**src/rtl/rc4_pkg.sv**
```systemverilog
// Shared definitions for the RC4 decryption engine: FSM state encoding and
// the plaintext character-class check used for early termination.
package rc4_pkg;

   typedef enum logic [3:0] {
      ST_IDLE,
      ST_RD_SI,
      ST_CAP_SI,
      ST_RD_SJ,
      ST_CAP_SJ,
      ST_WR_SI,
      ST_WR_SJ,
      ST_RD_F,
      ST_CAP_F,
      ST_WR_D,
      ST_DONE
   } state_t;

   localparam logic [7:0] CHAR_SPACE = 8'd32;
   localparam logic [7:0] CHAR_A     = 8'd97;
   localparam logic [7:0] CHAR_Z     = 8'd122;

   // Accepted plaintext alphabet: lowercase letters and space.
   function automatic logic is_valid_char(input logic [7:0] c);
      return (c == CHAR_SPACE) || ((c >= CHAR_A) && (c <= CHAR_Z));
   endfunction

endpackage

```
**src/rtl/rc4_decrypt_fsm.sv**
```systemverilog
// RC4 PRGA stage: swaps S[i]/S[j] in s_memory, fetches the keystream byte and
// writes encrypted XOR keystream into decrypted_message, one byte per 9 cycles.
module rc4_decrypt_fsm
   import rc4_pkg::*;
#(
   parameter int MSG_LEN  = 32,
   parameter bit CHECK_EN = 1'b1
) (
   input  logic       clk,
   input  logic       reset,
   input  logic       start,
   output logic       finish,
   output logic       fail,
   output logic [7:0] s_addr,
   output logic [7:0] s_wr_data,
   output logic       s_wren,
   input  logic [7:0] s_q,
   output logic [7:0] m_addr,
   input  logic [7:0] m_q,
   output logic [7:0] d_addr,
   output logic [7:0] d_data,
   output logic       d_wren
);

   localparam logic [7:0] LAST_K = 8'(MSG_LEN - 1);

   state_t     state;
   state_t     state_next;
   logic [7:0] i;
   logic [7:0] j;
   logic [7:0] k;
   logic [7:0] si;
   logic [7:0] sj;
   logic [7:0] f;
   logic       bad_char;

   assign bad_char = CHECK_EN && !is_valid_char(f);

   always_ff @(posedge clk) begin
      if (reset) begin
         state <= ST_IDLE;
         i     <= '0;
         j     <= '0;
         k     <= '0;
         si    <= '0;
         sj    <= '0;
         f     <= '0;
         fail  <= 1'b0;
      end else begin
         state <= state_next;
         case (state)
            ST_IDLE: begin
               if (start) begin
                  i    <= 8'd1;
                  j    <= '0;
                  k    <= '0;
                  fail <= 1'b0;
               end
            end
            ST_CAP_SI: begin
               si <= s_q;
               j  <= j + s_q;
            end
            ST_CAP_SJ: sj <= s_q;
            ST_CAP_F:  f  <= s_q ^ m_q;
            ST_WR_D: begin
               if (bad_char) begin
                  fail <= 1'b1;
               end else if (k != LAST_K) begin
                  k <= k + 8'd1;
                  i <= i + 8'd1;
               end
            end
            default: ;
         endcase
      end
   end

   // Outputs depend only on state and registers; reads in RD_* are captured
   // in the following CAP_* state because the memories have one-cycle latency.
   always_comb begin
      state_next = state;
      finish     = 1'b0;
      s_addr     = '0;
      s_wr_data  = '0;
      s_wren     = 1'b0;
      m_addr     = '0;
      d_addr     = '0;
      d_data     = '0;
      d_wren     = 1'b0;
      case (state)
         ST_IDLE:   if (start) state_next = ST_RD_SI;
         ST_RD_SI: begin
            s_addr     = i;
            state_next = ST_CAP_SI;
         end
         ST_CAP_SI: state_next = ST_RD_SJ;
         ST_RD_SJ: begin
            s_addr     = j;
            state_next = ST_CAP_SJ;
         end
         ST_CAP_SJ: state_next = ST_WR_SI;
         ST_WR_SI: begin
            s_addr     = i;
            s_wr_data  = sj;
            s_wren     = 1'b1;
            state_next = ST_WR_SJ;
         end
         ST_WR_SJ: begin
            s_addr     = j;
            s_wr_data  = si;
            s_wren     = 1'b1;
            state_next = ST_RD_F;
         end
         ST_RD_F: begin
            s_addr     = si + sj;
            m_addr     = k;
            state_next = ST_CAP_F;
         end
         ST_CAP_F: state_next = ST_WR_D;
         ST_WR_D: begin
            d_addr = k;
            d_data = f;
            d_wren = 1'b1;
            if (bad_char || (k == LAST_K)) state_next = ST_DONE;
            else                           state_next = ST_RD_SI;
         end
         ST_DONE: begin
            finish = 1'b1;
            if (!start) state_next = ST_IDLE;
         end
         default: state_next = ST_IDLE;
      endcase
   end

endmodule

```
**config.mk**
```make
export PLATFORM = asap7
export DESIGN_NAME = rc4_decrypt_fsm
export DESIGN_NICKNAME = d
export VERILOG_FILES = /design/src/rtl/rc4_pkg.sv /design/src/rtl/rc4_decrypt_fsm.sv
export SDC_FILE = /design/constraint.sdc
export NUM_CORES = 1
export LEC_CHECK = 0
export BUFFER_PORTS_ARGS = -buffer_cell BUFx2_ASAP7_75t_R
export CORE_ASPECT_RATIO = 0.7
export CORE_MARGIN = 1
export CORE_UTILIZATION = 45
export CORNER = BC
export CTS_CLUSTER_SIZE = 25
export DETAILED_ROUTE_END_ITERATION = 6
export PLACE_DENSITY = 0.67
export SETUP_SLACK_MARGIN = 5.0
export SLEW_MARGIN = 25
export SYNTH_ARGS = -nofsm -noshare
export SYNTH_HDL_FRONTEND = slang
export SYNTH_SLANG_ARGS = --single-unit
```
**constraint.sdc**
```tcl
# times in ps, capacitances in fF
create_clock -name clk -period 497 [get_ports clk]
set_clock_uncertainty 20 [all_clocks]
set_input_delay 49.7 -clock clk [delete_from_list [all_inputs] [get_ports clk]]
set_output_delay 49.7 -clock clk [all_outputs]
set_load 2 [all_outputs]
```
**asap7_excerpts/config.mk**
```make
# Some lines of asap7/config.mk
# A value set with ?= is a default, which the design's own settings replace.
export DONT_USE_CELLS          = *x1p*_ASAP7* *xp*_ASAP7*
export DONT_USE_CELLS          += SDF* ICG*
export IO_PLACER_H             ?= M4
export IO_PLACER_V             ?= M5
export PLACE_DENSITY ?= 0.60
export MIN_ROUTING_LAYER       ?= M2
export MIN_CLK_ROUTING_LAYER   ?= M4
export MAX_ROUTING_LAYER       ?= M7
```
**asap7_excerpts/tech.lef**
```lef
# Some lines of asap7/lef/asap7_tech_1x_201209.lef
LAYER M1
  TYPE ROUTING ;
  DIRECTION VERTICAL ;
  PITCH 0.036 ;
  WIDTH 0.018 ;
END M1
LAYER M2
  TYPE ROUTING ;
  DIRECTION HORIZONTAL ;
  WIDTH 0.018 ;
  PITCH 0.045 0.036 ;
END M2
LAYER M3
  TYPE ROUTING ;
  DIRECTION VERTICAL ;
  PITCH 0.036 ;
  WIDTH 0.018 ;
END M3
LAYER M4
  TYPE ROUTING ;
  DIRECTION HORIZONTAL ;
  PITCH 0.048 ;
  WIDTH 0.024 ;
END M4
LAYER M5
  TYPE ROUTING ;
  DIRECTION VERTICAL ;
  PITCH 0.048 ;
  WIDTH 0.024 ;
END M5
LAYER M6
  TYPE ROUTING ;
  DIRECTION HORIZONTAL ;
  PITCH 0.064 ;
  WIDTH 0.032 ;
END M6
LAYER M7
  TYPE ROUTING ;
  DIRECTION VERTICAL ;
  PITCH 0.064 ;
  WIDTH 0.032 ;
  TYPE ROUTING ;
  DIRECTION VERTICAL ;
END M7
# Some lines of asap7/lef/asap7sc7p5t_28_R_1x_220121a.lef
SITE asap7sc7p5t
  CLASS CORE ;
  SIZE 0.054 BY 0.270 ;
END asap7sc7p5t
```
**asap7_excerpts/setRC.tcl**
```tcl
# Some lines of asap7/setRC.tcl
# kohm/um and fF/um, for estimates until the routed wires are extracted.
set_layer_rc -layer M2 -resistance 4.62311E-02 -capacitance 1.84542E-01
set_layer_rc -layer M3 -resistance 3.63251E-02 -capacitance 1.53955E-01
set_layer_rc -layer M4 -resistance 2.03083E-02 -capacitance 1.89434E-01
set_layer_rc -layer M5 -resistance 1.93005E-02 -capacitance 1.71593E-01
set_layer_rc -layer M6 -resistance 1.18619E-02 -capacitance 1.76146E-01
set_layer_rc -layer M7 -resistance 1.25311E-02 -capacitance 1.47030E-01
set_wire_rc -signal -resistance 3.23151E-02 -capacitance 1.73323E-01
set_wire_rc -clock -resistance 5.13971E-02 -capacitance 1.44549E-01
```
**asap7_excerpts/cells.lib**
```liberty
/* Parts of the Liberty data used for synthesis and timing (excerpt, values as in the source).
   Cells: for some kinds of gate, the type with the most total area after synthesis of run 1. Some
   cells of the worst setup path after layout of run 1 are included. Delay tables are given for some
   arcs of that path, cut to the rows and columns near its slews and loads. Of an arc's conditions,
   only those that set its delay on the path are kept. Further tables are examples, with their first
   few index points only. All files have the units and conditions of the first. Everything else is
   left out. */
/* asap7/lib/NLDM/asap7sc7p5t_INVBUF_RVT_FF_nldm_220122.lib.gz */
library (asap7sc7p5t_INVBUF_RVT_FF_nldm_211120) {
  delay_model : table_lookup;
  capacitive_load_unit (1,ff);
  leakage_power_unit : "1pW";
  time_unit : "1ps";
  voltage_unit : "1V";
  input_threshold_pct_fall : 50;
  input_threshold_pct_rise : 50;
  nom_temperature : 0;
  nom_voltage : 0.77;
  output_threshold_pct_fall : 50;
  output_threshold_pct_rise : 50;
  slew_lower_threshold_pct_fall : 10;
  slew_lower_threshold_pct_rise : 10;
  slew_upper_threshold_pct_fall : 90;
  slew_upper_threshold_pct_rise : 90;
  operating_conditions (PVT_0P77V_0C) {
    process : 1;
    temperature : 0;
    voltage : 0.77;
  }
  lu_table_template (delay_template_7x7_x1) {
    variable_1 : input_net_transition;
    variable_2 : total_output_net_capacitance;
  }
  cell (INVx1_ASAP7_75t_R) {
    area : 0.04374;
    pin (Y) {
      direction : output;
      function : "!A";
      timing () {
        related_pin : "A";
        timing_sense : negative_unate;
        timing_type : combinational;
        cell_fall (delay_template_7x7_x1) {
          index_1 ("5, 10, 20");
          index_2 ("0.72, 1.44");
          values ( \
            "4.69356, 6.37879", \
            "5.91043, 7.93671", \
            "7.4414, 10.1602" \
          );
        }
      }
    }
    pin (A) {
      direction : input;
      capacitance : 0.683716;
    }
  }
}
/* asap7/lib/NLDM/asap7sc7p5t_OA_RVT_FF_nldm_211120.lib.gz */
library (asap7sc7p5t_OA_RVT_FF_nldm_211120) {
  power_lut_template (power_template_7x7_x1) {
    variable_1 : input_transition_time;
    variable_2 : total_output_net_capacitance;
  }
  cell (OA211x2_ASAP7_75t_R) {
    area : 0.11664;
    leakage_power () {
      value : 109.87;
    }
    pin (Y) {
      direction : output;
      function : "(A1 * B * C) + (A2 * B * C)";
      internal_power () {
        related_pin : "C";
        when : "(!A1 * A2 * B)";
        rise_power (power_template_7x7_x1) {
          index_1 ("5, 10");
          index_2 ("1.44, 2.88");
          values ( \
            "0.241871, 0.248194", \
            "0.239628, 0.245737" \
          );
        }
      }
    }
    pin (A1) {
      direction : input;
      capacitance : 0.541166;
    }
    pin (A2) {
      direction : input;
      capacitance : 0.570419;
    }
    pin (B) {
      direction : input;
      capacitance : 0.437017;
    }
    pin (C) {
      direction : input;
      capacitance : 0.447261;
    }
  }
}
/* asap7/lib/NLDM/asap7sc7p5t_SIMPLE_RVT_FF_nldm_211120.lib.gz */
library (asap7sc7p5t_SIMPLE_RVT_FF_nldm_250407) {
  lu_table_template (delay_template_7x7) {
    variable_1 : input_net_transition;
    variable_2 : total_output_net_capacitance;
  }
  cell (MAJx2_ASAP7_75t_R) {
    area : 0.13122;
    pin (Y) {
      direction : output;
      function : "(A * B) + (A * C) + (B * C)";
      timing () {
        related_pin : "C";
        timing_sense : positive_unate;
        timing_type : combinational;
        when : "(!A * B)";
        cell_fall (delay_template_7x7) {
          index_1 ("5, 10, 20, 40, 80");
          index_2 ("1.44, 2.88");
          values ( \
            "19.4787, 22.0238", \
            "20.8327, 23.3755", \
            "23.2751, 25.8125", \
            "27.2151, 29.8201", \
            "32.8908, 35.6421" \
          );
        }
      }
    }
    pin (A) {
      direction : input;
      capacitance : 0.660089;
    }
    pin (B) {
      direction : input;
      capacitance : 1.2507;
    }
    pin (C) {
      direction : input;
      capacitance : 1.07706;
    }
  }
  cell (NAND2x1_ASAP7_75t_R) {
    area : 0.08748;
    cell_leakage_power : 73.0228;
    leakage_power () {
      value : 73.0228;
    }
    pin (Y) {
      direction : output;
      function : "(!A) + (!B)";
    }
    pin (A) {
      direction : input;
      capacitance : 1.07898;
    }
    pin (B) {
      direction : input;
      capacitance : 1.08055;
    }
  }
  cell (NOR2x1_ASAP7_75t_R) {
    area : 0.08748;
    cell_leakage_power : 45.8729;
    leakage_power () {
      value : 45.8729;
    }
    pin (Y) {
      direction : output;
      function : "(!A * !B)";
      timing () {
        related_pin : "A";
        timing_sense : negative_unate;
        timing_type : combinational;
        cell_rise (delay_template_7x7) {
          index_1 ("10, 20, 40, 80");
          index_2 ("1.44, 2.88");
          values ( \
            "10.0696, 13.8263", \
            "12.0373, 16.2116", \
            "14.7139, 19.708", \
            "18.1744, 24.5239" \
          );
        }
      }
    }
    pin (A) {
      direction : input;
      capacitance : 1.08944;
    }
    pin (B) {
      direction : input;
      capacitance : 1.10419;
    }
  }
  cell (XNOR2x2_ASAP7_75t_R) {
    area : 0.16038;
    cell_leakage_power : 154.365;
    leakage_power () {
      value : 154.365;
    }
    pin (Y) {
      direction : output;
      function : "(A * B) + (!A * !B)";
      timing () {
        related_pin : "A";
        timing_sense : non_unate;
        timing_type : combinational;
        cell_rise (delay_template_7x7) {
          index_1 ("5, 10");
          index_2 ("1.44, 2.88, 5.76");
          values ( \
            "20.7353, 23.0027, 27.0735", \
            "21.8907, 24.1635, 28.2302" \
          );
        }
      }
    }
    pin (A) {
      direction : input;
      capacitance : 1.08224;
    }
    pin (B) {
      direction : input;
      capacitance : 1.01434;
    }
  }
}
/* asap7/lib/NLDM/asap7sc7p5t_SEQ_RVT_FF_nldm_220123.lib */
library (asap7sc7p5t_SEQ_RVT_FF_nldm_220123) {
  lu_table_template (delay_template_7x7) {
    variable_1 : input_net_transition;
    variable_2 : total_output_net_capacitance;
  }
  power_lut_template (passive_power_template_7x1) {
    variable_1 : input_transition_time;
  }
  cell (DFFHQNx1_ASAP7_75t_R) {
    area : 0.2916;
    leakage_power () {
      value : 150.698;
    }
    pin (QN) {
      direction : output;
      function : "IQN";
      timing () {
        related_pin : "CLK";
        timing_sense : non_unate;
        timing_type : rising_edge;
        cell_fall (delay_template_7x7) {
          index_1 ("10, 20, 40");
          index_2 ("1.44, 2.88, 5.76");
          values ( \
            "37.3171, 43.095, 51.954", \
            "40.0331, 45.8049, 54.6668", \
            "43.9543, 49.7248, 58.5865" \
          );
        }
      }
    }
    pin (CLK) {
      direction : input;
      capacitance : 0.52201;
      internal_power () {
        when : "(!D * !QN)";
        fall_power (passive_power_template_7x1) {
          index_1 ("5, 10");
          values ( \
            "0.729938, 0.724046" \
          );
        }
      }
    }
    pin (D) {
      direction : input;
      capacitance : 0.62135;
    }
    ff (IQN,IQNN) {
      clocked_on : "CLK";
      next_state : "!D";
    }
  }
}
```
# Cells and area after synthesis of run 1, for the excerpt's cell types
# synth_cell_usage
lib_cell	count	total_area_um2
DFFHQNx1	53	15.455
OA211x2	32	3.732
NOR2x1	36	3.149
NAND2x1	34	2.974
XNOR2x2	16	2.566
INVx1	47	2.056
MAJx2	10	1.312
other types (33)	186	20.237
total	414	51.482

# Worst setup path after layout of run 1, arc by arc
# Loads are pin plus wire capacitance. Wire resistance can move a delay away from a plain table lookup.
# layout_path_start
path_type	register -> output
launch_clock_arrival_ps	43.8
# layout_path_arcs
lib_cell	pins	edge_in_out	wire_delay_in_ps	input_transition_ps	load_fF	arc_delay_ps
DFFHQNx1	CLK->QN	rise->fall	0.0	22.0	5.72	54.6
NOR2x1	A->Y	fall->rise	0.7	39.1	1.74	15.6
FAx1	CI->CON	rise->fall	0.1	20.7	2.25	22.0
MAJx2	C->Y	fall->fall	0.2	31.7	1.57	25.7
MAJx2	C->Y	fall->fall	0.3	10.3	2.55	22.8
MAJx2	C->Y	fall->fall	0.2	12.5	1.27	21.1
MAJx2	C->Y	fall->fall	0.1	9.3	1.12	20.1
XNOR2x2	A->Y	fall->rise	0.1	8.7	0.89	20.7
OA222x2	A2->Y	rise->rise	0.1	7.2	1.17	24.7
INVx1	A->Y	rise->fall	0.2	11.0	0.59	5.7
BUFx2	A->Y	fall->fall	0.0	6.0	2.11	14.7
# layout_capture
arrival_ps	293.7
required_ps	427.3
path_slack_ps	133.6

==> impl_results.md, run 1 <==
* Outcome: finished, final reports clean
* WS Path Type: reg2out
* FF+latch count, synth at 53
* Area of the multi-input gates at around 31 sq um
* Die area at ~160 sq um
* Synth unique cells at 40
* Total Routing Usage GR at 8.156%
* Min cycle time layout at roughly 360 ps
* CTS tree: built
* FF/Latch Area at ~15 sq um
* Syn_area_per_cell at ~0.12 sq um
* Longest Clk Path Bufs at 2
* Post-DP HPWL at slightly above 800 um
* Antenna Cells at 0
* Post-synth ARST share at 0%
* Final core occ at approximately half
* CTS sink cnt at 53
* Routability cong. at 0.5651
* Gr ovfl total at 0
* Relative slew slack at slightly below 50%
* Synthesis Warnings at 1
* WL per Instance at between 2 and 2.5 um
* Worst Setup Slack, final at ~130 ps
* Post-Route WL at 1067 um
* Final setup violation count at 0
* Largest net degree at the start of global routing at 37
* Fillcell total at between 500 and 600
* Vias per cell at around 7.4
* CP peak stage delay at 55 ps
* Post-route cell area at roughly 56 sq um
* Root Driver: BUFx4
* Layout cell share with drive strength beyond 1 at between 40% and 50%
* Initial DRC Count at 83
* Fin crit share at between 70% and 80%
* Buffers on Ports at 62
* CTS H-tree lvls at 2
* Crit Path Max Fanout at 5
* Max Cap Viol at 0
* Total power at ~0.0005 W
* First-pass DRT Iterations at 4
* Top cell by count, worst path: MAJx2
* Dpl ws at 171.6 ps
* Area post-placement at 55.16 sq um
* Crit. End Element: output port
* Power Density at slightly above 9000 nW/um^2
* Vias in the first global route at 3,475
* Type of the most critical hold path: in2reg
* CP Data Required Time at between 400 and 500 ps
* Antenna viol nets, final at 0
* Hold Vio Cnt, Final at 0
* Fmax at ~2.8 GHz
* Setup total negative slack at 0 ps
* Post CTS Setup Buffer Count at 0
* Startpoint types: flip-flop
* Synthesized instance count at between 400 and 500
* DR WL M3 at around 470 um
* Worst slew pin tran at 161.9 ps
* Seq/Total Area, Yosys at 30.02%
* Die height at around 11 um
* RSZ-0062 raised after global routing: false
* Num rows at 32
* First-pass GRT wire length at ~1700 um
* Max-slew violation count at 0
* Hold-fix buffer count after cts at 0
* DRC violations left at 0
* Post-Syn Area at 51.48 sq um
* Starting Density at between 40% and 50%
* Commonest non-fill, non-tap cell in the layout: BUFx2
* CTS-repair resized insts at 0
* Routed wl M4 at 99 um
* Commonest non-fill, non-tap cells in the layout: BUFx2, DFFHQNx1, INVx1
* Slowest cell on the critical path: DFFHQNx1
* Nets at ~480
* Routed vias at about 3,800
* Critical-path cell list: NOR2x1 > FAx1 > MAJx2 > MAJx2 > MAJx2 > MAJx2 > XNOR2x2 > OA222x2 > INVx1 > BUFx2
* Peak VDD IR at about 0.0023 V
* Post-synth top flop: DFFHQNx1
* M2 Wirelength at ~470 um
* Crit path DAT at 294 ps
* Clock-pin slew on the worst setup and hold paths at about 22 ps
* Layout area overhead at 9.034%
* CTS Buf Count at 5
* Die width at around 15 um
* Reg2Reg Depth at 6
* Syn Nets at between 400 and 500
* Worst skew pair latency at about 45 ps
* Leakage at around 36 nW
* # IOs at 63
* Hold depth at 2
* Core Region at between 100 and 150 sq um
==> Yosys cell counts, types with 7 or more instances <==
cell type / n / area (sq um)
DFFHQNx1: 53 / 15.45
INVx1: 47 / 2.056
NOR2x1: 36 / 3.149
NAND2x1: 34 / 2.974
OA211x2: 32 / 3.732
BUFx2: 23 / 1.677
AND2x2: 19 / 1.662
OR3x1: 18 / 1.575
XNOR2x2: 16 / 2.566
AO21x1: 15 / 1.312
AND3x1: 13 / 1.137
OA21x2: 12 / 1.225
MAJx2: 10 / 1.312
OAI22x1: 10 / 1.458
XOR2x2: 10 / 1.604
OA222x2: 8 / 1.400
AOI21x1: 7 / 0.8165
OR2x2: 7 / 0.6124
==> critical path: cells and delay by family, from the launching register on <==
family | cells | cell delay (ps)
adders and majority gates | 5 | 112
DFF | 1 | 55
AOI/OAI and AO/OA | 1 | 25
xor gates and xnor gates | 1 | 21
buffers and inverters | 2 | 20
and+or+nand+nor | 1 | 16
==> cells by family (layout without fill, tap and decap cells) <==
| logic type | after synthesis | in the layout | synth area share [%] |
|---|---|---|---|
| buffers and inverters | 79 | 118 | 9.374 |
| and+or+nand+nor | 144 | 144 | 25.23 |
| AOI/OAI and AO/OA | 98 | 98 | 23.14 |
| xor gates and xnor gates | 26 | 26 | 8.100 |
| adders and majority gates | 14 | 14 | 4.135 |
| DFF | 53 | 53 | 30.02 |
==> path summary, 6_finish.rpt <==
check	startpoint	endpoint	slack, ps
setup / recovery	sj[0]$_SDFFE_PP0P_	s_addr[6]	134
hold / removal	s_q[5]	sj[5]$_SDFFE_PP0P_	10
setup reg to reg	state[2]$_SDFFE_PP0P_	k[5]$_SDFFE_PP0P_	171
hold reg to reg	k[5]$_SDFFE_PP0P_	k[5]$_SDFFE_PP0P_	22
==> layout make-up <==
class,instances,area share (%)
multi-input combinational,282,55.58
inverter,48,3.766
tap,64,3.325
sequential,53,27.53
timing repair buffer,62,8.052
clock buffer,8,1.740
==> power by group <==
part | leakage, nW | switching (W) | internal (W)
combinational | 26.8 | 0.0000890 | 0.0000919
clock | 0.783 | 0.0000539 | 0.0000476
sequential | 8.71 | 0.0000362 | 0.000196
==> flip-flops by register name, summed over array words and instances, names as in the netlist <==
name   flops
state      4
fail       1
k          8
j          8
f          8
i          8
sj         8
si         8
==> through the flow <==
stage | std cells | hold slack [ps]
final | 517 | 9.536
after global routing | 517 | 8.046
after CTS | 517 | 8.440
after detailed placement | 509 | 21.01
after global placement | 509 | 20.68
after floorplan | 414 | 19.12
==> metal layers <==
layer | up-vias | GRT usage, % | share of wire (%)
M7 | - | 0 | 0
M6 | 0 | 0 | 0
M5 | 0 | 1.686 | 2.2
M4 | 38 | 2.519 | 9.3
M3 | 224 | 14.67 | 44
M2 | 2100 | 21.06 | 44
M1 | 1482 | - | -
Note: power is estimated with default switching activity, not from simulation.
==> run 2, diff against run 1 <==
--- a/config.mk
+++ b/config.mk
@@ -5,6 +5,7 @@
 export SDC_FILE = /design/constraint.sdc
 export NUM_CORES = 1
 export LEC_CHECK = 0
+export ABC_AREA = 1
 export BUFFER_PORTS_ARGS = -buffer_cell BUFx2_ASAP7_75t_R
 export CORE_ASPECT_RATIO = 0.7
 export CORE_MARGIN = 1
@@ -12,7 +13,7 @@
 export CORNER = BC
 export CTS_CLUSTER_SIZE = 25
 export DETAILED_ROUTE_END_ITERATION = 6
-export PLACE_DENSITY = 0.67
+export PLACE_DENSITY = 0.69
 export SETUP_SLACK_MARGIN = 5.0
 export SLEW_MARGIN = 25
 export SYNTH_ARGS = -nofsm -noshare
==> constraint.sdc (replaced) <==
# times in ps, capacitances in fF
create_clock -name clk -period 330 [get_ports clk]
set_clock_uncertainty 20 [all_clocks]
set_input_delay 33 -clock clk [delete_from_list [all_inputs] [get_ports clk]]
set_output_delay 33 -clock clk [all_outputs]
set_load 2 [all_outputs]
==> run 2 against run 1 <==
  * Sequential share of layout area fell by 3.3 points
  * Hold slack got worse by 8.7 ps
  * Global-route usage up 0.60 points
  * Clock power increased by 47%
  * Combinational power rose to 3.0 times the previous value
  * Design area increased by 14%
  * Critical path depth fell by 3
  * Wire length is 13% higher
  * Via count grew 10%
  * Non-clock buffer count grew 17
  * Largest cell class unchanged
  * Highest routed layer unchanged
==> impl_results.md, run 2 <==
* CTS sink cnt at 53
* Dpl cells at approximately 590
* DRC violations left at 0
* Post-route cell area at 63.74 sq um
* Crit path to: s_addr[4]
* CTS tree: built
* Switch share at between 40 and 50%
* Clk pwr share at 13.8%
* Max-slew violation count at 0
* WL per Instance at 1.972 um
* Worst slew pin tran at between 100 and 150 ps
* Startpoint types: flip-flop
* # IOs at 63
* Type of the most critical hold path: in2reg
* Nets at ~570
* Synthesis Warnings at 1
* Peak VDD IR at around 0.0048 V
* Clock-pin slew on the worst setup and hold paths at about 24 ps
* Area post-placement at between 60 and 70 sq um
* Starting Density at 46.01%
* Outcome: finished, final reports clean
* CTS H-tree lvls at 2
* Layout area overhead at 13.15%
* Commonest non-fill, non-tap cells in the layout: BUFx2, INVx1, DFFHQNx1
* Num rows at 34
* Top-count cell post-synth: INVx1
* CP Data Required Time at 277 ps
* Crit path launch: state[0]$_SDFFE_PP0P_
* Post-DP HPWL at 921.7 um
* Comb power frac at between 40% and 50%
* Sequential Power Share at between 30% and 40%
* Buffers on Ports at between 60 and 70
* CTS Buf Count at 5
* Core Region at approximately 120 sq um
* M2 Wirelength at roughly 520 um
* Antenna Cells at 0
* R2R setup slack at approximately 62 ps
* Antenna viol nets, final at 0
* Vias in the first global route at 3,974
* Vias per cell at slightly below 7
* Reg2Reg Depth at 10
* CTS-repair resized insts at 0
* Hold-fix buffer count after cts at 15
* Die area at between 150 and 200 sq um
* WS Path Type: reg2out
* Ranking of synthesized cells by area: DFFHQNx1, NAND2x1, AOI21x1
* Fmax at 3.212 GHz
* R2r startpoint: j[0]$_SDFFE_PP0P_
* Syn Nets at 497
* Root Driver: BUFx4
* DR WL M3 at about 510 um
* Total Routing Usage GR at between 8 and 9%
* Post CTS Setup Buffer Count at 0
* Post-Route WL at between 1000 and 1500 um
* Synth unique cells at 34
* Largest net degree at the start of global routing at 36
* Synth top cells by count: INVx1, DFFHQNx1, NAND2x1
* Hold slack at ~0.85 ps
* Hold Vio Cnt, Final at 0
* Net Sw Power at between 0.0004 and 0.0005 W
* Commonest non-fill, non-tap cell in the layout: BUFx2
* First-pass GRT wire length at around 1900 um
* RSZ-0062 raised after global routing: false
* Post-route insts no fill at between 600 and 700
* Min cycle time layout at 311.3 ps
* Layout cell share with drive strength beyond 1 at 39.41%
* Relative slew slack at between 60% and 70%
* Final setup violation count at 0
* Longest Clk Path Bufs at 2
* Top-area cell type share of the netlist area at 27.43%
* Setup total negative slack at 0 ps
* Synthesized instance count at approximately 470
* Power Density at roughly 17,000 nW/um^2
* Routed wl M4 at 113 um
* Seq/Total Area, Yosys at a little over a quarter
* Initial DRC Count at 110
* Crit path DAT at 258 ps
* Routed vias at 4,247
* Post-Syn Area at 56.34 sq um
* Hold depth at 3
* Post-synth top flop: DFFHQNx1
* Crit. End Element: output port
* Yosys top cell by area: DFFHQNx1
* Syn_area_per_cell at between 0.1 and 0.15 sq um
* Internal Pwr Total at ~0.00062 W
* FF-to-FF End: j[5]$_SDFFE_PP0P_
* Leakage at around 43 nW
* Die height at 11.36 um
* Gr ovfl total at 0
* First-pass DRT Iterations at 3
* Max Cap Viol at 0
* Die width at 15.37 um
* Post-synth ARST share at 0%
* Routability cong. at approximately 0.56
* Worst skew pair latency at about 46 ps
* Fin crit share at 94.34%
* FF+latch count, synth at 53
* Crit Path Max Fanout at 9
run 2: how the worst min path moves through the flow:
stage                          to  slack [ps]         startpoint
6_report       si[4]$_SDFFE_PP0P_         0.8             s_q[4]
5_1_grt        si[4]$_SDFFE_PP0P_           1             s_q[4]
4_1_cts        si[6]$_SDFFE_PP0P_         0.4             s_q[6]
3_5_place_dp    k[3]$_SDFFE_PP0P_          16  k[3]$_SDFFE_PP0P_
3_3_place_gp    i[3]$_SDFFE_PP0P_          16  i[3]$_SDFFE_PP0P_
2_1_floorplan   k[3]$_SDFFE_PP0P_          15  k[3]$_SDFFE_PP0P_
run 2: power by group through the flow:
stage,Combinational [W],Clock [W],Sequential [W]
3_3_place_gp,0.000532,0,0.000404
3_5_place_dp,0.000535,0,0.000404
6_report,0.000540,0.000150,0.000394
4_1_cts,0.000540,0.000152,0.000393
5_1_grt,0.000567,0.000158,0.000398
2_1_floorplan,0.000501,0,0.000397
run 2: cells by family (layout without fill, tap and decap cells):
| kind of cell | after synthesis | in the layout | synth area share (%) |
|---|---|---|---|
| buf+inv | 98 | 167 | 8.980 |
| simple gates | 164 | 164 | 28.65 |
| compound gates | 128 | 128 | 25.96 |
| flops | 53 | 53 | 27.43 |
| xor+xnor | 24 | 24 | 6.832 |
| fa+ha+maj | 7 | 7 | 2.148 |
run 2: final cells by class:
type	count	area (sq um)
repair buffers	79	5.788
multi-input cells	323	35.82
clock buffers	6	0.7436
fillers	652	58.70
flip-flops and latches	53	15.45
inverters	80	3.558
clock inverters	2	0.3937
well taps	68	1.983
run 2: stage by stage:
| stage | utilization, % | worst slack, ps | power [W] |
|---|---|---|---|
| 5_1_grt | 52.06 | 11.30 | 0.001122 |
| 4_1_cts | 52.06 | 19.27 | 0.001085 |
| 3_5_place_dp | 50.24 | 50.59 | 0.0009387 |
| 6_report | 52.06 | 18.68 | 0.001084 |
| 2_1_floorplan | - | 75.94 | 0.0008976 |
| 3_3_place_gp | 50.24 | 56.06 | 0.0009354 |
run 2: layer usage:
layer | part of all wire (%) | track usage, % | vias to the layer above
M3 | 43 | 15.47 | 229
M2 | 43 | 22.35 | 2290
M7 | 0 | 0 | -
M5 | 4.6 | 2.752 | 0
M1 | - | - | 1673
M6 | 0 | 0 | 0
M4 | 9.4 | 2.253 | 55
run 2: critical path: stages, from the launching register on:
cell	delay (ps)
DFFHQNx1	55
INVx2	14
NOR2x1	17
AND2x2	28
AO21x1	35
AND2x2	24
AO221x1	22
BUFx2	16
==> run 3, diff against run 2 <==
--- a/config.mk
+++ b/config.mk
@@ -9,11 +9,11 @@
 export BUFFER_PORTS_ARGS = -buffer_cell BUFx2_ASAP7_75t_R
 export CORE_ASPECT_RATIO = 0.7
 export CORE_MARGIN = 1
-export CORE_UTILIZATION = 45
+export CORE_UTILIZATION = 63
 export CORNER = BC
 export CTS_CLUSTER_SIZE = 25
 export DETAILED_ROUTE_END_ITERATION = 6
-export PLACE_DENSITY = 0.69
+export PLACE_DENSITY = 0.88
 export SETUP_SLACK_MARGIN = 5.0
 export SLEW_MARGIN = 25
 export SYNTH_ARGS = -nofsm -noshare
==> constraint.sdc (replaced) <==
# times in ps, capacitances in fF
create_clock -name clk -period 380 [get_ports clk]
set_clock_uncertainty 20 [all_clocks]
set_input_delay 38 -clock clk [delete_from_list [all_inputs] [get_ports clk]]
set_output_delay 38 -clock clk [all_outputs]
set_load 2 [all_outputs]
==> run 3 against run 2 <==
  * Sequential power down 13%
  * Non-clock buffer count down 7
  * Largest cell class unchanged
  * Hold slack better by 3.4 ps
  * Highest routed layer unchanged
==> impl_results.md, run 3 (same netlist as run 2, synthesis figures left out) <==
* CTS tree: built
* Commonest non-fill, non-tap cells in the layout: INVx1, BUFx2, DFFHQNx1
* Crit path DAT at between 200 and 300 ps
* Die width at about 13 um
* Vias per cell at 7.135
* Die area at approximately 130 sq um
* Hold Vio Cnt, Final at 0
* Initial DRC Count at 121
* Total Routing Usage GR at roughly 11%
* Fmax at slightly below 3 GHz
* Core Region at a little under 90 sq um
* Startpoint types: flip-flop
* Antenna Cells at 0
* R2r startpoint: j[0]$_SDFFE_PP0P_
* R2R setup slack at 108 ps
* CTS sink cnt at 53
* Post-Route WL at roughly 1100 um
* Hold depth at 3
* Min cycle time layout at ~340 ps
* Post-route cell area at 62.49 sq um
* Max Cap Viol at 0
* Setup total negative slack at 0 ps
* Vias in the first global route at approximately 4,000
* Crit Path Max Fanout at 13
* CTS-repair resized insts at 0
* Hold slack at 4.261 ps
* Gr ovfl total at 0
* Worst skew pair latency at approximately 44 ps
* Commonest non-fill, non-tap cell in the layout: INVx1
* Largest net degree at the start of global routing at 24
* CP Data Required Time at roughly 320 ps
* Num rows at 29
* Outcome: finished, final reports clean
* Power Density at 14,710 nW/um^2
* Nets at 558
* # IOs at 63
* Hold-fix buffer count after cts at 9
* Crit path launch: state[3]$_SDFFE_PP0P_
* RSZ-0062 raised after global routing: false
* Type of the most critical hold path: in2reg
* Reg2Reg Depth at 10
* Buffers on Ports at 62
* CTS H-tree lvls at 2
* Antenna viol nets, final at 0
* WS Path Type: reg2out
* Routability cong. at 0.5796
* Fillcell total at between 400 and 500
* Routed vias at 4,231
* Longest Clk Path Bufs at 2
* First-pass GRT wire length at roughly 1900 um
* Final setup violation count at 0
* Starting Density at 64.06%
* First-pass DRT Iterations at 4
* FF/Latch Area at between 15 and 20 sq um
* Layout cell share with drive strength beyond 1 at ~39%
* Hold EP: j[7]$_SDFFE_PP0P_
* WL per Instance at ~1.9 um
* Layout area overhead at 10.92%
* Leakage at between 40 and 50 nW
* Post-DP HPWL at roughly 920 um
* Crit. End Element: output port
* FF-to-FF End: j[5]$_SDFFE_PP0P_
* Clock-pin slew on the worst setup and hold paths at about 21 ps
* Worst slew pin tran at approximately 110 ps
* Area of the multi-input gates at 35.82 sq um
* Die height at roughly 10 um
* Relative slew slack at approximately two thirds
* Fin crit share at roughly 90%
* Area post-placement at approximately 60 sq um
* Root Driver: BUFx4
* Post CTS Setup Buffer Count at 0
* Peak VDD IR at 0.008689 V
* DRC violations left at 0
* Hold Startpoint: reset
* CTS Buf Count at 5
* Max-slew violation count at 0
* Total power at between 0.0009 and 0.001 W
==> run 3: cell count changes in the layout (fill, tap and decap cells not counted), sizes merged <==
cell,change
BUF,-6
CKINVDC,-1
INV,-1
==> run 3: where the power goes <==
group / internal, W / switching [W] / total, W
Clock: 0.0000416 / 0.0000652 / 0.000107
Sequential: 0.000289 / 0.0000533 / 0.000342
Combinational: 0.000194 / 0.000276 / 0.000470
Total: 0.000525 / 0.000395 / 0.000919
==> run 3: area by class of cell <==
cell class	instances	area share, %
Sequential cell	53	24.73
Tap cell	58	2.706
Timing Repair Buffer	72	8.423
Clock buffer	7	1.120
Multi-Input combinational cell	323	57.33
Inverter	80	5.693
==> run 3: per-stage QoR <==
| stage | std cells | util [%] | worst slack, ps |
|---|---|---|---|
| after floorplan | 474 | - | 125.9 |
| after detailed placement | 577 | 69.51 | 92.40 |
| final | 593 | 71.05 | 40.64 |
| after CTS | 593 | 71.05 | 41.95 |
| after global placement | 577 | 69.51 | 97.20 |
| after global routing | 593 | 71.05 | 32.11 |
==> run 3: per-layer routing <==
metal / wire length (um) / vias up / global-route usage [%]
M7: 0 / - / 0
M2: 408 / 2217 / 25.70
M3: 550 / 303 / 21.66
M6: 0 / 0 / 0
M5: 35 / 0 / 2.615
M1: - / 1658 / -
M4: 153 / 53 / 2.885
==> run 3: worst max path at each step <==
| stage | to | slack (ps) |
|---|---|---|
| 6_report | s_addr[3] | 41 |
| 5_1_grt | s_addr[4] | 32 |
| 4_1_cts | s_addr[4] | 42 |
| 3_5_place_dp | s_addr[4] | 92 |
| 3_3_place_gp | s_addr[4] | 97 |
| 2_1_floorplan | j[6]$_SDFFE_PP0P_ | 126 |
==> run 3: worst max-delay path: stages (launching register included) <==
cell      delay [ps]
DFFHQNx1          53
INVx2             16
NOR2x1            34
AND2x2            36
AO21x1            35
AND2x2            24
AO221x1           21
BUFx2             16
